[src/rtl/freq_meter_pkg.sv]
// Shared types and gate-length helpers for the multi-mode frequency meter.
package freq_meter_pkg;

  typedef enum logic [2:0] {
    S_IDLE,
    S_GATE,
    S_WAIT_EDGE,
    S_PERIOD,
    S_CALC,
    S_DONE
  } state_e;

  localparam logic MODE_FREQ   = 1'b0;
  localparam logic MODE_PERIOD = 1'b1;

  localparam logic [1:0] GATE_1S    = 2'b00;
  localparam logic [1:0] GATE_100MS = 2'b01;
  localparam logic [1:0] GATE_10MS  = 2'b10;
  localparam logic [1:0] GATE_1MS   = 2'b11;

  function automatic int unsigned gate_scale(input logic [1:0] gs);
    case (gs)
      GATE_1S:    return 1;
      GATE_100MS: return 10;
      GATE_10MS:  return 100;
      GATE_1MS:   return 1000;
      default:    return 1;
    endcase
  endfunction

  function automatic int unsigned gate_cycles(input int unsigned clk_hz, input logic [1:0] gs);
    return clk_hz / gate_scale(gs);
  endfunction

endpackage

[src/rtl/fx_sync_edge.sv]
// Multi-stage synchroniser for the measured pin plus a registered rising-edge strobe.
module fx_sync_edge #(
  parameter int unsigned SYNC_STAGES = 2
) (
  input  logic clk,
  input  logic rst,
  input  logic fx_in,
  output logic fx_sync,
  output logic fx_rise
);

  logic [SYNC_STAGES-1:0] sync_q, sync_d;
  logic prev_q, prev_d;
  logic rise_q, rise_d;

  for (genvar gi = 0; gi < int'(SYNC_STAGES); gi++) begin : g_sync
    if (gi == 0) begin : g_first
      assign sync_d[gi] = fx_in;
    end else begin : g_next
      assign sync_d[gi] = sync_q[gi-1];
    end
  end

  assign fx_sync = sync_q[SYNC_STAGES-1];
  assign fx_rise = rise_q;

  // The strobe is registered, so a pin edge shows up SYNC_STAGES+1 clocks later.
  always_comb begin
    prev_d = fx_sync;
    rise_d = fx_sync & ~prev_q;
  end

  always_ff @(posedge clk) begin
    if (rst) begin
      sync_q <= '0;
      prev_q <= 1'b0;
      rise_q <= 1'b0;
    end else begin
      sync_q <= sync_d;
      prev_q <= prev_d;
      rise_q <= rise_d;
    end
  end

endmodule

[src/rtl/freq_meter_multi.sv]
// Frequency / period meter: counts fx_in edges over a selectable gate, or system
// clocks across one fx_in period, with saturation and timeout reporting.
module freq_meter_multi
  import freq_meter_pkg::*;
#(
  parameter int unsigned CLK_FREQ_HZ = 100_000_000,
  parameter int unsigned CNT_W       = 32,
  parameter int unsigned SYNC_STAGES = 2,
  parameter int unsigned TIMEOUT_CYC = CLK_FREQ_HZ
) (
  input  logic             clk,
  input  logic             rst,
  input  logic             fx_in,
  input  logic             start,
  input  logic             continuous,
  input  logic             mode,
  input  logic [1:0]       gate_sel,
  output logic             busy,
  output logic [CNT_W-1:0] result,
  output logic             result_valid,
  output logic             overflow,
  output logic             timeout
);

  // One timer serves as gate counter and timeout counter, so it is sized for the longer.
  localparam int unsigned     TIM_MAX  = (CLK_FREQ_HZ > TIMEOUT_CYC) ? CLK_FREQ_HZ : TIMEOUT_CYC;
  localparam int              TIM_W    = $clog2(TIM_MAX + 1);
  localparam logic [CNT_W-1:0] CNT_MAX = '1;
  localparam logic [TIM_W-1:0] TMO_LAST = TIM_W'(TIMEOUT_CYC - 1);

  logic fx_rise;
  logic fx_sync_unused;

  fx_sync_edge #(
    .SYNC_STAGES(SYNC_STAGES)
  ) u_fx_sync_edge (
    .clk    (clk),
    .rst    (rst),
    .fx_in  (fx_in),
    .fx_sync(fx_sync_unused),
    .fx_rise(fx_rise)
  );

  logic [TIM_W-1:0] gate_last_tbl [4];
  logic [9:0]       scale_tbl     [4];

  for (genvar gi = 0; gi < 4; gi++) begin : g_gate_tbl
    assign gate_last_tbl[gi] = TIM_W'(gate_cycles(CLK_FREQ_HZ, 2'(gi)) - 1);
    assign scale_tbl[gi]     = 10'(gate_scale(2'(gi)));
  end

  state_e           state_q, state_d;
  logic             mode_q, mode_d;
  logic [1:0]       gate_sel_q, gate_sel_d;
  logic [TIM_W-1:0] tim_cnt_q, tim_cnt_d;
  logic [CNT_W-1:0] edge_cnt_q, edge_cnt_d;
  logic [CNT_W-1:0] clk_cnt_q, clk_cnt_d;
  logic [CNT_W-1:0] result_q, result_d;
  logic             result_valid_q, result_valid_d;
  logic             overflow_q, overflow_d;
  logic             timeout_q, timeout_d;
  logic             busy_q, busy_d;
  logic [2*CNT_W-1:0] freq_prod;
  logic             arm;

  always_comb begin
    freq_prod      = (2*CNT_W)'(edge_cnt_q) * (2*CNT_W)'(scale_tbl[gate_sel_q]);
    state_d        = state_q;
    mode_d         = mode_q;
    gate_sel_d     = gate_sel_q;
    tim_cnt_d      = tim_cnt_q;
    edge_cnt_d     = edge_cnt_q;
    clk_cnt_d      = clk_cnt_q;
    result_d       = result_q;
    result_valid_d = 1'b0;
    overflow_d     = overflow_q;
    timeout_d      = timeout_q;
    arm            = 1'b0;

    case (state_q)
      S_IDLE: arm = start;

      S_GATE: begin
        if (fx_rise && (edge_cnt_q != CNT_MAX)) edge_cnt_d = edge_cnt_q + 1'b1;
        if (tim_cnt_q == gate_last_tbl[gate_sel_q]) state_d = S_CALC;
        else tim_cnt_d = tim_cnt_q + 1'b1;
      end

      S_WAIT_EDGE: begin
        if (fx_rise) begin
          state_d   = S_PERIOD;
          clk_cnt_d = CNT_W'(1);
          tim_cnt_d = TIM_W'(1);
        end else if (tim_cnt_q == TMO_LAST) begin
          state_d        = S_DONE;
          result_d       = '0;
          overflow_d     = 1'b0;
          timeout_d      = 1'b1;
          result_valid_d = 1'b1;
        end else begin
          tim_cnt_d = tim_cnt_q + 1'b1;
        end
      end

      // The closing edge cycle itself is not counted.
      S_PERIOD: begin
        if (fx_rise) begin
          state_d = S_CALC;
        end else if (tim_cnt_q == TMO_LAST) begin
          state_d        = S_DONE;
          result_d       = '0;
          overflow_d     = 1'b0;
          timeout_d      = 1'b1;
          result_valid_d = 1'b1;
        end else begin
          tim_cnt_d = tim_cnt_q + 1'b1;
          if (clk_cnt_q != CNT_MAX) clk_cnt_d = clk_cnt_q + 1'b1;
        end
      end

      S_CALC: begin
        state_d        = S_DONE;
        result_valid_d = 1'b1;
        timeout_d      = 1'b0;
        if (mode_q == MODE_FREQ) begin
          if ((edge_cnt_q == CNT_MAX) || (freq_prod[2*CNT_W-1:CNT_W] != '0)) begin
            result_d   = CNT_MAX;
            overflow_d = 1'b1;
          end else begin
            result_d   = freq_prod[CNT_W-1:0];
            overflow_d = 1'b0;
          end
        end else begin
          result_d   = clk_cnt_q;
          overflow_d = (clk_cnt_q == CNT_MAX);
        end
      end

      S_DONE: begin
        state_d = S_IDLE;
        arm     = continuous;
      end

      default: state_d = S_IDLE;
    endcase

    // Arming latches mode/gate_sel so later input changes cannot disturb a run.
    if (arm) begin
      mode_d     = mode;
      gate_sel_d = gate_sel;
      tim_cnt_d  = '0;
      edge_cnt_d = '0;
      clk_cnt_d  = '0;
      state_d    = (mode == MODE_PERIOD) ? S_WAIT_EDGE : S_GATE;
    end

    busy_d = (state_d != S_IDLE);
  end

  always_ff @(posedge clk) begin
    if (rst) begin
      state_q        <= S_IDLE;
      mode_q         <= MODE_FREQ;
      gate_sel_q     <= GATE_1S;
      tim_cnt_q      <= '0;
      edge_cnt_q     <= '0;
      clk_cnt_q      <= '0;
      result_q       <= '0;
      result_valid_q <= 1'b0;
      overflow_q     <= 1'b0;
      timeout_q      <= 1'b0;
      busy_q         <= 1'b0;
    end else begin
      state_q        <= state_d;
      mode_q         <= mode_d;
      gate_sel_q     <= gate_sel_d;
      tim_cnt_q      <= tim_cnt_d;
      edge_cnt_q     <= edge_cnt_d;
      clk_cnt_q      <= clk_cnt_d;
      result_q       <= result_d;
      result_valid_q <= result_valid_d;
      overflow_q     <= overflow_d;
      timeout_q      <= timeout_d;
      busy_q         <= busy_d;
    end
  end

  assign busy         = busy_q;
  assign result       = result_q;
  assign result_valid = result_valid_q;
  assign overflow     = overflow_q;
  assign timeout      = timeout_q;

endmodule

[config.mk]
export PLATFORM = ihp-sg13g2
export DESIGN_NAME = freq_meter_multi
export DESIGN_NICKNAME = d
export VERILOG_FILES = /design/src/rtl/freq_meter_pkg.sv /design/src/rtl/fx_sync_edge.sv /design/src/rtl/freq_meter_multi.sv
export SDC_FILE = /design/constraint.sdc
export NUM_CORES = 1
export LEC_CHECK = 0
export ABC_AREA = 0
export BUFFER_PORTS_ARGS = -buffer_cell sg13g2_buf_2
export CAP_MARGIN = 20
export CELL_PAD_IN_SITES_DETAIL_PLACEMENT = 1
export CELL_PAD_IN_SITES_GLOBAL_PLACEMENT = 1
export CORE_MARGIN = 22
export CORE_UTILIZATION = 47
export CTS_BUF_LIST = sg13g2_buf_8
export DETAILED_ROUTE_END_ITERATION = 12
export PLACE_DENSITY_LB_ADDON = 0.3
export SETUP_SLACK_MARGIN = 0.2
export SYNTH_ARGS = -nofsm -noshare
export SYNTH_HDL_FRONTEND = slang
export SYNTH_SLANG_ARGS = --single-unit
[constraint.sdc]
create_clock -name clk -period 6.2 [get_ports clk]
set_clock_uncertainty 0.05 [all_clocks]
set_input_delay 0.93 -clock clk [delete_from_list [all_inputs] [get_ports clk]]
set_output_delay 0.93 -clock clk [all_outputs]
set_load 0.1 [all_outputs]
==> results_dict.tcl, run 1 <==
set metrics [dict create \
    wl_metal4_microns 5430 \
    synth_top_area_cell "dfrbpq_1" \
    yosys.area.top_type_share_pct 17.6 \
    diodes 0 \
    vias 21900 \
    post_drt_wl_per_cell_microns 30.1 \
    grt_busiest_layer "Metal2" \
    cts_setup_buffers 0 \
    layout_common_cells "nor2_1, o21ai_1, nand2_1" \
    ys.flop_type "dfrbpq_1" \
    maxSlewHeadroom_pct 71.9 \
    grtUsageTotal_pct 11.6 \
    p_clk_share_pct 40.6 \
    final-hold-violation-count 0 \
    cts_buffer_depth 3 \
    finalPower_mw 2.26 \
    power_density_nw_per_um2 60.6 \
    synth-seq-cells 137 \
    place_congestion 0.518 \
    rr_worst_depth 26 \
    pre_cts_ws_ns 1.12 \
    netlist_instances 3144 \
    ys_types 43 \
    ir_worst_vdd_mv 2.70 \
    status "complete, but fails checks" \
    whs_ns 0.174 \
    crit_required_ns 6.33 \
    violations "max-fanout violations" \
    r2r_slack_ns 1.02 \
    use_metal3_pct 16.3 \
    worstPathArrival_ns 5.31 \
    drt_first_pass_iters 5 \
    design_area_sq_um 37300 \
    grt_pass1_vias 21700 \
    nWellTaps 0 \
    ys_top_cells_by_area "dfrbpq_1, xnor2_1, o21ai_1, nor2_1, a21oi_1" \
    slew_viol_final 0 \
    p_seq_share_pct 53.4 \
    antenna_found_initial 0 \
    syn_area_sq_um 38200 \
    cp-end-kind "flip-flop" \
    rows 75 \
    wl_metal3_microns 38100 \
    cp_slowest_cell "xnor2_1" \
    vias_per_cell 6.81 \
    cp_max_fo 8 \
    grt-ovfl-total 0 \
    ant_nets 0 \
    synth_warnings 1 \
    nets 3215 \
    cts_tree "done" \
    reg2reg_to "result[8]$_SDFFE_PP0P_" \
    core-area_sq_um 80700 \
    tightest_slew_ns 0.705 \
    setup_viol 0 \
    drc_errors 0 \
    max_freq_mhz 193 \
    area_growth_syn_to_layout_pct -2.33 \
    cts.sinks 137 \
    dp_cells 3156 \
    critPathCapture "result[8]$_SDFFE_PP0P_" \
    cpPeakStageDelay_ns 0.35 \
    drt-metal2-wl_microns 53100 \
    grt_setup_unrepaired "false" \
    syn_area_per_cell_sq_um 12.2 \
    p_leak_nw 2490 \
    path_class "flip-flop to flip-flop" \
    fin_cells 3214 \
    postLayoutCoreUtil_pct 46.2 \
    cts_hold_buf 0 \
    htreeDepth 5 \
    fin_crit_sh_pct 83.5 \
    switching_share_pct 19.5 \
    die_y_microns 329 \
    p_comb_share_pct 6.0 \
    cts_root_buffer "buf_8" \
    drive_gt1_share_pct 4.95 \
    placed_cell_area_sq_um 36100 \
    dieArea_sq_um 108000 \
    intPower_mw 1.82 \
    dpl.hpwl_microns 78800 \
    grt_max_degree 17 \
    use_metal2_pct 31.0 \
    cp_common_cell "buf_1" \
    startpoint_type "flip-flop" \
    die_w_microns 329 \
    netSwitchingPower_mw 0.441 \
    insertion_delay_ns 0.34 \
    fin_tns_setup_ns 0 \
    setup_ws_ns 1.02 \
    layout_commonest_cell "nor2_1" \
    io_pins 44 \
    worstSetupStartpoint "gate_sel_q[0]$_SDFFE_PP0P_" \
    numCtsBuffers 49 \
    initial_core_util_pct 47.3 \
    routed_wl_microns 96700 \
    rr_startpoint "gate_sel_q[0]$_SDFFE_PP0P_" \
    maxCapViolCount 0 \
    drv_fanout 1 \
    hold_class "flip-flop to flip-flop" \
    clkTransAtPathRegs_ns 0.03 \
    grt_use_metal4_pct 0.621 \
    cts-resized-gates 0 \
    drt_iter0_drc 1485 \
    post-route-min-period_ns 5.18 \
    yosysSeqAreaShare_pct 17.6 \
    grt_pass1_wl_microns 150000 \
    port_buffers 43 \
]
==> layout make-up <==
cell class | instances | area, sq um
fillers | 6261 | 43400
multi-input cells | 2508 | 25700
flip-flops and latches | 137 | 6710
repair buffers | 297 | 2240
clock buffers | 49 | 1160
tie cells | 137 | 994
inverters | 77 | 450
clock inverters | 9 | 49.0
==> per-layer routing <==
metal	up-vias	share of wire, %
Metal1	10800	-
Metal2	10400	55
Metal3	719	39
Metal4	10	5.6
Metal5	-	0.048
==> synthesized netlist by cell type, types with 4 or more instances <==
| master | n |
|---|---|
| a21oi_1 | 242 |
| nor2_2 | 6 |
| inv_1 | 64 |
| or3_1 | 19 |
| or4_1 | 11 |
| a21oi_2 | 11 |
| xor2_1 | 92 |
| nor4_1 | 32 |
| and3_1 | 24 |
| nand2_2 | 11 |
| mux2_1 | 69 |
| a22oi_1 | 83 |
| and2_1 | 132 |
| nand2b_1 | 75 |
| nor2b_1 | 73 |
| nand3_1 | 122 |
| nand2b_2 | 4 |
| buf_2 | 91 |
| nor2_1 | 303 |
| xnor2_1 | 209 |
| and4_1 | 20 |
| nor3_2 | 7 |
| a21o_1 | 75 |
| buf_16 | 12 |
| nor4_2 | 8 |
| buf_1 | 182 |
| nand3b_1 | 29 |
| buf_8 | 72 |
| buf_4 | 64 |
| or2_1 | 67 |
| a221oi_1 | 83 |
| nand2_1 | 281 |
| nand4_1 | 48 |
| nor3_1 | 70 |
| inv_2 | 11 |
| o21ai_1 | 296 |
| dfrbpq_1 | 137 |
==> power by group through the flow <==
stage	Clock (mW)	Combinational (mW)	Sequential, mW
global route	0.977	0.149	1.21
detailed placement	0	0.132	1.22
floorplan	0	0.121	1.22
finish	0.919	0.135	1.21
CTS	0.930	0.132	1.21
global placement	0	0.128	1.22
==> sequential cells by signal (all words and copies together) (netlist names) <==
name and cells:
overflow 1, u_fx_sync_edge.fx_rise 1, gate_sel_q 2, result 32, clk_cnt_q 32, timeout 1, u_fx_sync_edge.prev_q 1, tim_cnt_q 27
edge_cnt_q 32, result_valid 1, state_q 3, mode_q 1, busy 1, u_fx_sync_edge.sync_q 2
==> worst min-delay path by stage <==
stage	from	to	cells after the start
3_5_place_dp	u_fx_sync_edge.prev_q$_SDFF_PP0_	u_fx_sync_edge.fx_rise$_SDFF_PP0_	1
3_3_place_gp	u_fx_sync_edge.prev_q$_SDFF_PP0_	u_fx_sync_edge.fx_rise$_SDFF_PP0_	1
2_1_floorplan	u_fx_sync_edge.prev_q$_SDFF_PP0_	u_fx_sync_edge.fx_rise$_SDFF_PP0_	1
4_1_cts	u_fx_sync_edge.prev_q$_SDFF_PP0_	u_fx_sync_edge.fx_rise$_SDFF_PP0_	1
6_report	u_fx_sync_edge.prev_q$_SDFF_PP0_	u_fx_sync_edge.fx_rise$_SDFF_PP0_	1
5_1_grt	u_fx_sync_edge.prev_q$_SDFF_PP0_	u_fx_sync_edge.fx_rise$_SDFF_PP0_	1
==> worst max-delay path, delay by kind of cell, from the launching register on <==
kind,cells,cell delay (ns)
DFF,1,0.22
and+or+nand+nor,10,1.58
muxes,2,0.41
xor gates and xnor gates,2,0.50
buffers and inverters,6,1.31
AOI/OAI and AO/OA,6,0.94
==> logic make-up (layout without fill, tap and decap cells) <==
| group | after synthesis | after routing | share of synthesized area [%] |
|---|---|---|---|
| AO/OA/AOI/OAI | 791 | 791 | 21.2 |
| XOR/XNOR | 301 | 301 | 11.4 |
| buffers and inverters | 498 | 432 | 15.1 |
| flip-flops | 137 | 137 | 17.6 |
| multiplexers | 72 | 72 | 3.43 |
| other | 1 | 137 | 0.0190 |
| AND/OR/NAND/NOR | 1344 | 1344 | 31.2 |
(Power assumes the default switching activity.)
==> run 2, diff against run 1 <==
Clock period 6.2 ns to 5.2 ns, I/O delays scaled along.
==> results_dict.tcl, run 2 (same netlist as run 1, synthesis figures left out) <==
set metrics [dict create \
    status "complete, but fails checks" \
    violations "max-fanout violations" \
    clkTransAtPathRegs_ns 0.03 \
    intPower_mw 2.17 \
    rows 75 \
    p_leak_nw 2470 \
    cpPeakStageDelay_ns 0.30 \
    cts_root_buffer "buf_8" \
    cp_common_cell "buf_2" \
    hold_class "flip-flop to flip-flop" \
    grt_setup_unrepaired "false" \
    initial_core_util_pct 47.3 \
    diodes 0 \
    numCtsBuffers 49 \
    fin_crit_sh_pct 90.0 \
    insertion_delay_ns 0.35 \
    setup_viol 0 \
    ir_worst_vdd_mv 5.03 \
    routed_wl_microns 96800 \
    switching_share_pct 19.4 \
    slew_viol_final 0 \
    max_freq_mhz 214 \
    wl_metal4_microns 6290 \
    ant_nets 0 \
    cts.sinks 137 \
    fin_tns_setup_ns 0 \
    drt_first_pass_iters 5 \
    place_congestion 0.497 \
    drc_errors 0 \
    power_density_nw_per_um2 71.5 \
    htreeDepth 5 \
    cts_buffer_depth 3 \
    tightest_slew_ns 0.536 \
    vias 22200 \
    finalPower_mw 2.70 \
    cts_tree "done" \
    die_y_microns 329 \
    crit_required_ns 5.34 \
    area_growth_syn_to_layout_pct -1.30 \
    grt_pass1_wl_microns 149000 \
    wl_metal3_microns 38400 \
    maxSlewHeadroom_pct 78.6 \
    p_clk_share_pct 40.5 \
    post-route-min-period_ns 4.68 \
    maxCapViolCount 0 \
    path_class "flip-flop to flip-flop" \
    grt_max_degree 17 \
    cp_max_fo 8 \
    drt-metal2-wl_microns 52100 \
    port_buffers 43 \
    post_drt_wl_per_cell_microns 29.7 \
    grt-ovfl-total 0 \
    cp-end-kind "flip-flop" \
    cp_slowest_cell "a221oi_1" \
    nWellTaps 0 \
    startpoint_type "flip-flop" \
    final-hold-violation-count 0 \
    antenna_found_initial 0 \
    grt_pass1_vias 21500 \
    dieArea_sq_um 108000 \
    core-area_sq_um 80700 \
    nets 3260 \
    layout_common_cells "nor2_1, o21ai_1, nand2_1, buf_1, a21oi_1" \
    grtUsageTotal_pct 11.5 \
    io_pins 44 \
    drive_gt1_share_pct 5.52 \
    vias_per_cell 6.81 \
    die_w_microns 329 \
    worstPathArrival_ns 4.82 \
    min_path_cells 1 \
    dpl.hpwl_microns 78600 \
    p_seq_share_pct 53.4 \
    layout_commonest_cell "nor2_1" \
    drt_iter0_drc 1401 \
    rr_worst_depth 27 \
    netSwitchingPower_mw 0.523 \
    drv_fanout 1 \
    p_comb_share_pct 6.1 \
]
==> run 2: cell types whose count changed in the layout (fill, tap and decap cells not counted), sizes merged <==
cell | before | now
buf | 346 | 391
==> run 2: what timing repair did <==
action                                  CTS  global route
setup buffers                             0            28
gates resized for setup                   0            10
hold buffers                              0             0
hold endpoints to repair                  0             0
endpoints found under the setup margin    0            33
==> run 2: worst max-delay path: cells and delay by family (launching register included) <==
family	cells	cell delay [ns]
AND/OR/NAND/NOR	11	1.51
AO/OA/AOI/OAI	7	1.16
buffers and inverters	6	1.01
multiplexers	2	0.40
flip-flops	1	0.27
XOR/XNOR	1	0.15
==> run 2: per-stage QoR <==
step / instance area, sq um / util, % / cells / hold WS [ns] / setup slack (ns)
after floorplan: 39200 / - / 3280 / 0.164 / 1.52
after global placement: 36200 / 44.9 / 3173 / 0.168 / 0.572
after detailed placement: 36200 / 44.9 / 3173 / 0.170 / 0.311
after CTS: 37500 / 46.4 / 3231 / 0.177 / 0.220
after global routing: 37700 / 46.7 / 3259 / 0.191 / 0.140
final: 37700 / 46.7 / 3259 / 0.175 / 0.518
==> run 2: per-layer routing <==
layer	track usage, %	up-vias	share of wire (%)
Metal1	-	10900	-
Metal2	31.0	10500	54
Metal3	16.2	792	40
Metal4	0.542	2	6.5
Metal5	0	-	0.017
==> run 2: power by group through the flow <==
stage | clock (mW) | sequential (mW) | combinational [mW]
2_1_floorplan | 0 | 1.45 | 0.144
3_3_place_gp | 0 | 1.45 | 0.155
3_5_place_dp | 0 | 1.45 | 0.159
4_1_cts | 1.10 | 1.44 | 0.160
5_1_grt | 1.16 | 1.44 | 0.181
6_report | 1.09 | 1.44 | 0.164
==> run 2: area by class of cell <==
cell class / count / area, sq um
Sequential cell: 137 / 6710
Tie cell: 137 / 994
Multi-Input combinational cell: 2508 / 25700
Clock buffer: 49 / 1160
Clock inverter: 9 / 49.0
Timing Repair Buffer: 342 / 2600
Fill cell: 6270 / 43000
Inverter: 77 / 450
==> run 2: worst paths after layout <==
kind | startpoint | to | slack (ns)
hold / removal | u_fx_sync_edge.prev_q$_SDFF_PP0_ | u_fx_sync_edge.fx_rise$_SDFF_PP0_ | 0.18
hold reg to reg | u_fx_sync_edge.prev_q$_SDFF_PP0_ | u_fx_sync_edge.fx_rise$_SDFF_PP0_ | 0.18
setup reg to reg | gate_sel_q[0]$_SDFFE_PP0P_ | result[8]$_SDFFE_PP0P_ | 0.52
setup / recovery | gate_sel_q[0]$_SDFFE_PP0P_ | result[8]$_SDFFE_PP0P_ | 0.52
==> run 3, diff against run 2 <==
Settings changed: REMOVE_ABC_BUFFERS set to 1.
==> results_dict.tcl, run 3 (same netlist as run 1, synthesis figures left out) <==
set metrics [dict create \
    status "complete, but fails checks" \
    violations "max-fanout violations" \
    nets 3248 \
    power_density_nw_per_um2 71.5 \
    vias_per_cell 6.73 \
    clkTransAtPathRegs_ns 0.03 \
    grt_setup_unrepaired "false" \
    die_w_microns 329 \
    grt_pass1_wl_microns 147000 \
    vias 21900 \
    cp_common_cell "buf_1" \
    worstSetupStartpoint "gate_sel_q[1]$_SDFFE_PP0P_" \
    p_leak_nw 2480 \
    min_path_cells 1 \
    finalPower_mw 2.69 \
    path_class "flip-flop to flip-flop" \
    fin_crit_sh_pct 91.5 \
    io_pins 44 \
    ir_worst_vdd_mv 1.76 \
    place_congestion 0.489 \
    grt-ovfl-total 0 \
    maxSlewHeadroom_pct 76.5 \
    cp-end-kind "flip-flop" \
    antenna_found_initial 0 \
    drt_first_pass_iters 5 \
    layout_common_cells "nor2_1, o21ai_1, nand2_1" \
    min_to "u_fx_sync_edge.fx_rise$_SDFF_PP0_" \
    rr_worst_depth 29 \
    drt_iter0_drc 1354 \
    cts.sinks 137 \
    drv_fanout 1 \
    grt_max_degree 17 \
    area_growth_syn_to_layout_pct -1.61 \
    core-area_sq_um 80700 \
    final-hold-violation-count 0 \
    rows 75 \
    drt-metal2-wl_microns 51700 \
    whs_ns 0.177 \
    grtUsageTotal_pct 11.2 \
    routed_wl_microns 94700 \
    worstPathArrival_ns 4.89 \
    fin_tns_setup_ns 0 \
    holdCritStartpoint "u_fx_sync_edge.prev_q$_SDFF_PP0_" \
    diodes 0 \
    cts_root_buffer "buf_8" \
    r2r_slack_ns 0.44 \
    ant_nets 0 \
    cp_max_fo 8 \
    wl_metal3_microns 38000 \
    htreeDepth 5 \
    crit_required_ns 5.33 \
    cts_buffer_depth 3 \
    cpPeakStageDelay_ns 0.26 \
    insertion_delay_ns 0.33 \
    drive_gt1_share_pct 5.36 \
    grt_pass1_vias 21600 \
    pre_cts_ws_ns 0.319 \
    tightest_slew_ns 0.588 \
    numCtsBuffers 49 \
    maxCapViolCount 0 \
    reg2reg_to "result[7]$_SDFFE_PP0P_" \
    layout_commonest_cell "nor2_1" \
    dieArea_sq_um 108000 \
    post_drt_wl_per_cell_microns 29.2 \
    nWellTaps 0 \
    cp_slowest_cell "a221oi_1" \
    slew_viol_final 0 \
    port_buffers 43 \
    setup_ws_ns 0.443 \
    placed_cell_area_sq_um 36200 \
    hold_class "flip-flop to flip-flop" \
    initial_core_util_pct 47.3 \
    wl_metal4_microns 4980 \
    design_area_sq_um 37600 \
    max_freq_mhz 210 \
    startpoint_type "flip-flop" \
    post-route-min-period_ns 4.76 \
    die_y_microns 329 \
    drc_errors 0 \
    dpl.hpwl_microns 77300 \
    rr_startpoint "gate_sel_q[1]$_SDFFE_PP0P_" \
    setup_viol 0 \
    cts_tree "done" \
]
[run 3: power by group]
part / switching (mW) / internal (mW) / total, mW
Clock: 0.388 / 0.694 / 1.08
Sequential: 0.00365 / 1.44 / 1.44
Combinational: 0.123 / 0.0392 / 0.162
Total: 0.515 / 2.17 / 2.69
[run 3: per-stage QoR]
step	std cells	utilization [%]
finish	3247	46.6
floorplan	2859	-
global placement	3169	44.9
detailed placement	3169	44.9
CTS	3227	46.4
global route	3247	46.6
[run 3: worst max path at each step]
| stage | depth (start not counted) | end | slack, ns |
|---|---|---|---|
| floorplan | 18 | result[18]$_SDFFE_PP0P_ | -1.24 |
| global placement | 24 | result[7]$_SDFFE_PP0P_ | 0.53 |
| detailed placement | 24 | result[7]$_SDFFE_PP0P_ | 0.32 |
| CTS | 24 | result[7]$_SDFFE_PP0P_ | 0.34 |
| global route | 26 | result[7]$_SDFFE_PP0P_ | 0.07 |
| finish | 29 | result[7]$_SDFFE_PP0P_ | 0.44 |
[run 3: critical path: cells and delay by family (launching register included)]
family | cells | cell delay, ns
AND/OR/NAND/NOR | 10 | 1.23
XOR/XNOR | 2 | 0.32
buffers and inverters | 9 | 1.57
multiplexers | 1 | 0.22
AO/OA/AOI/OAI | 7 | 1.00
flip-flops | 1 | 0.20
[run 3: cell type report]
class	count	area, sq um
sequential	137	6710
clock buffer	49	1160
timing repair buffer	330	2500
inverter	77	450
tie	137	994
fill	6230	43100
multi-input combinational	2508	25700
clock inverter	9	49.0
[run 3: timing repair]
item / in CTS / in global routing
endpoints found under the setup margin: 0 / 33
resized for setup: 0 / 4
hold buffers: 0 / 0
setup buffers: 0 / 20
endpoints found under the hold margin: 0 / 0
[run 3: per-layer routing]
layer | part of all wire, % | GRT usage (%) | vias to the layer above
Metal2 | 55 | 29.6 | 10300
Metal3 | 40 | 16.1 | 682
Metal1 | - | - | 10800
Metal5 | 0.024 | 0 | -
Metal4 | 5.3 | 0.677 | 4
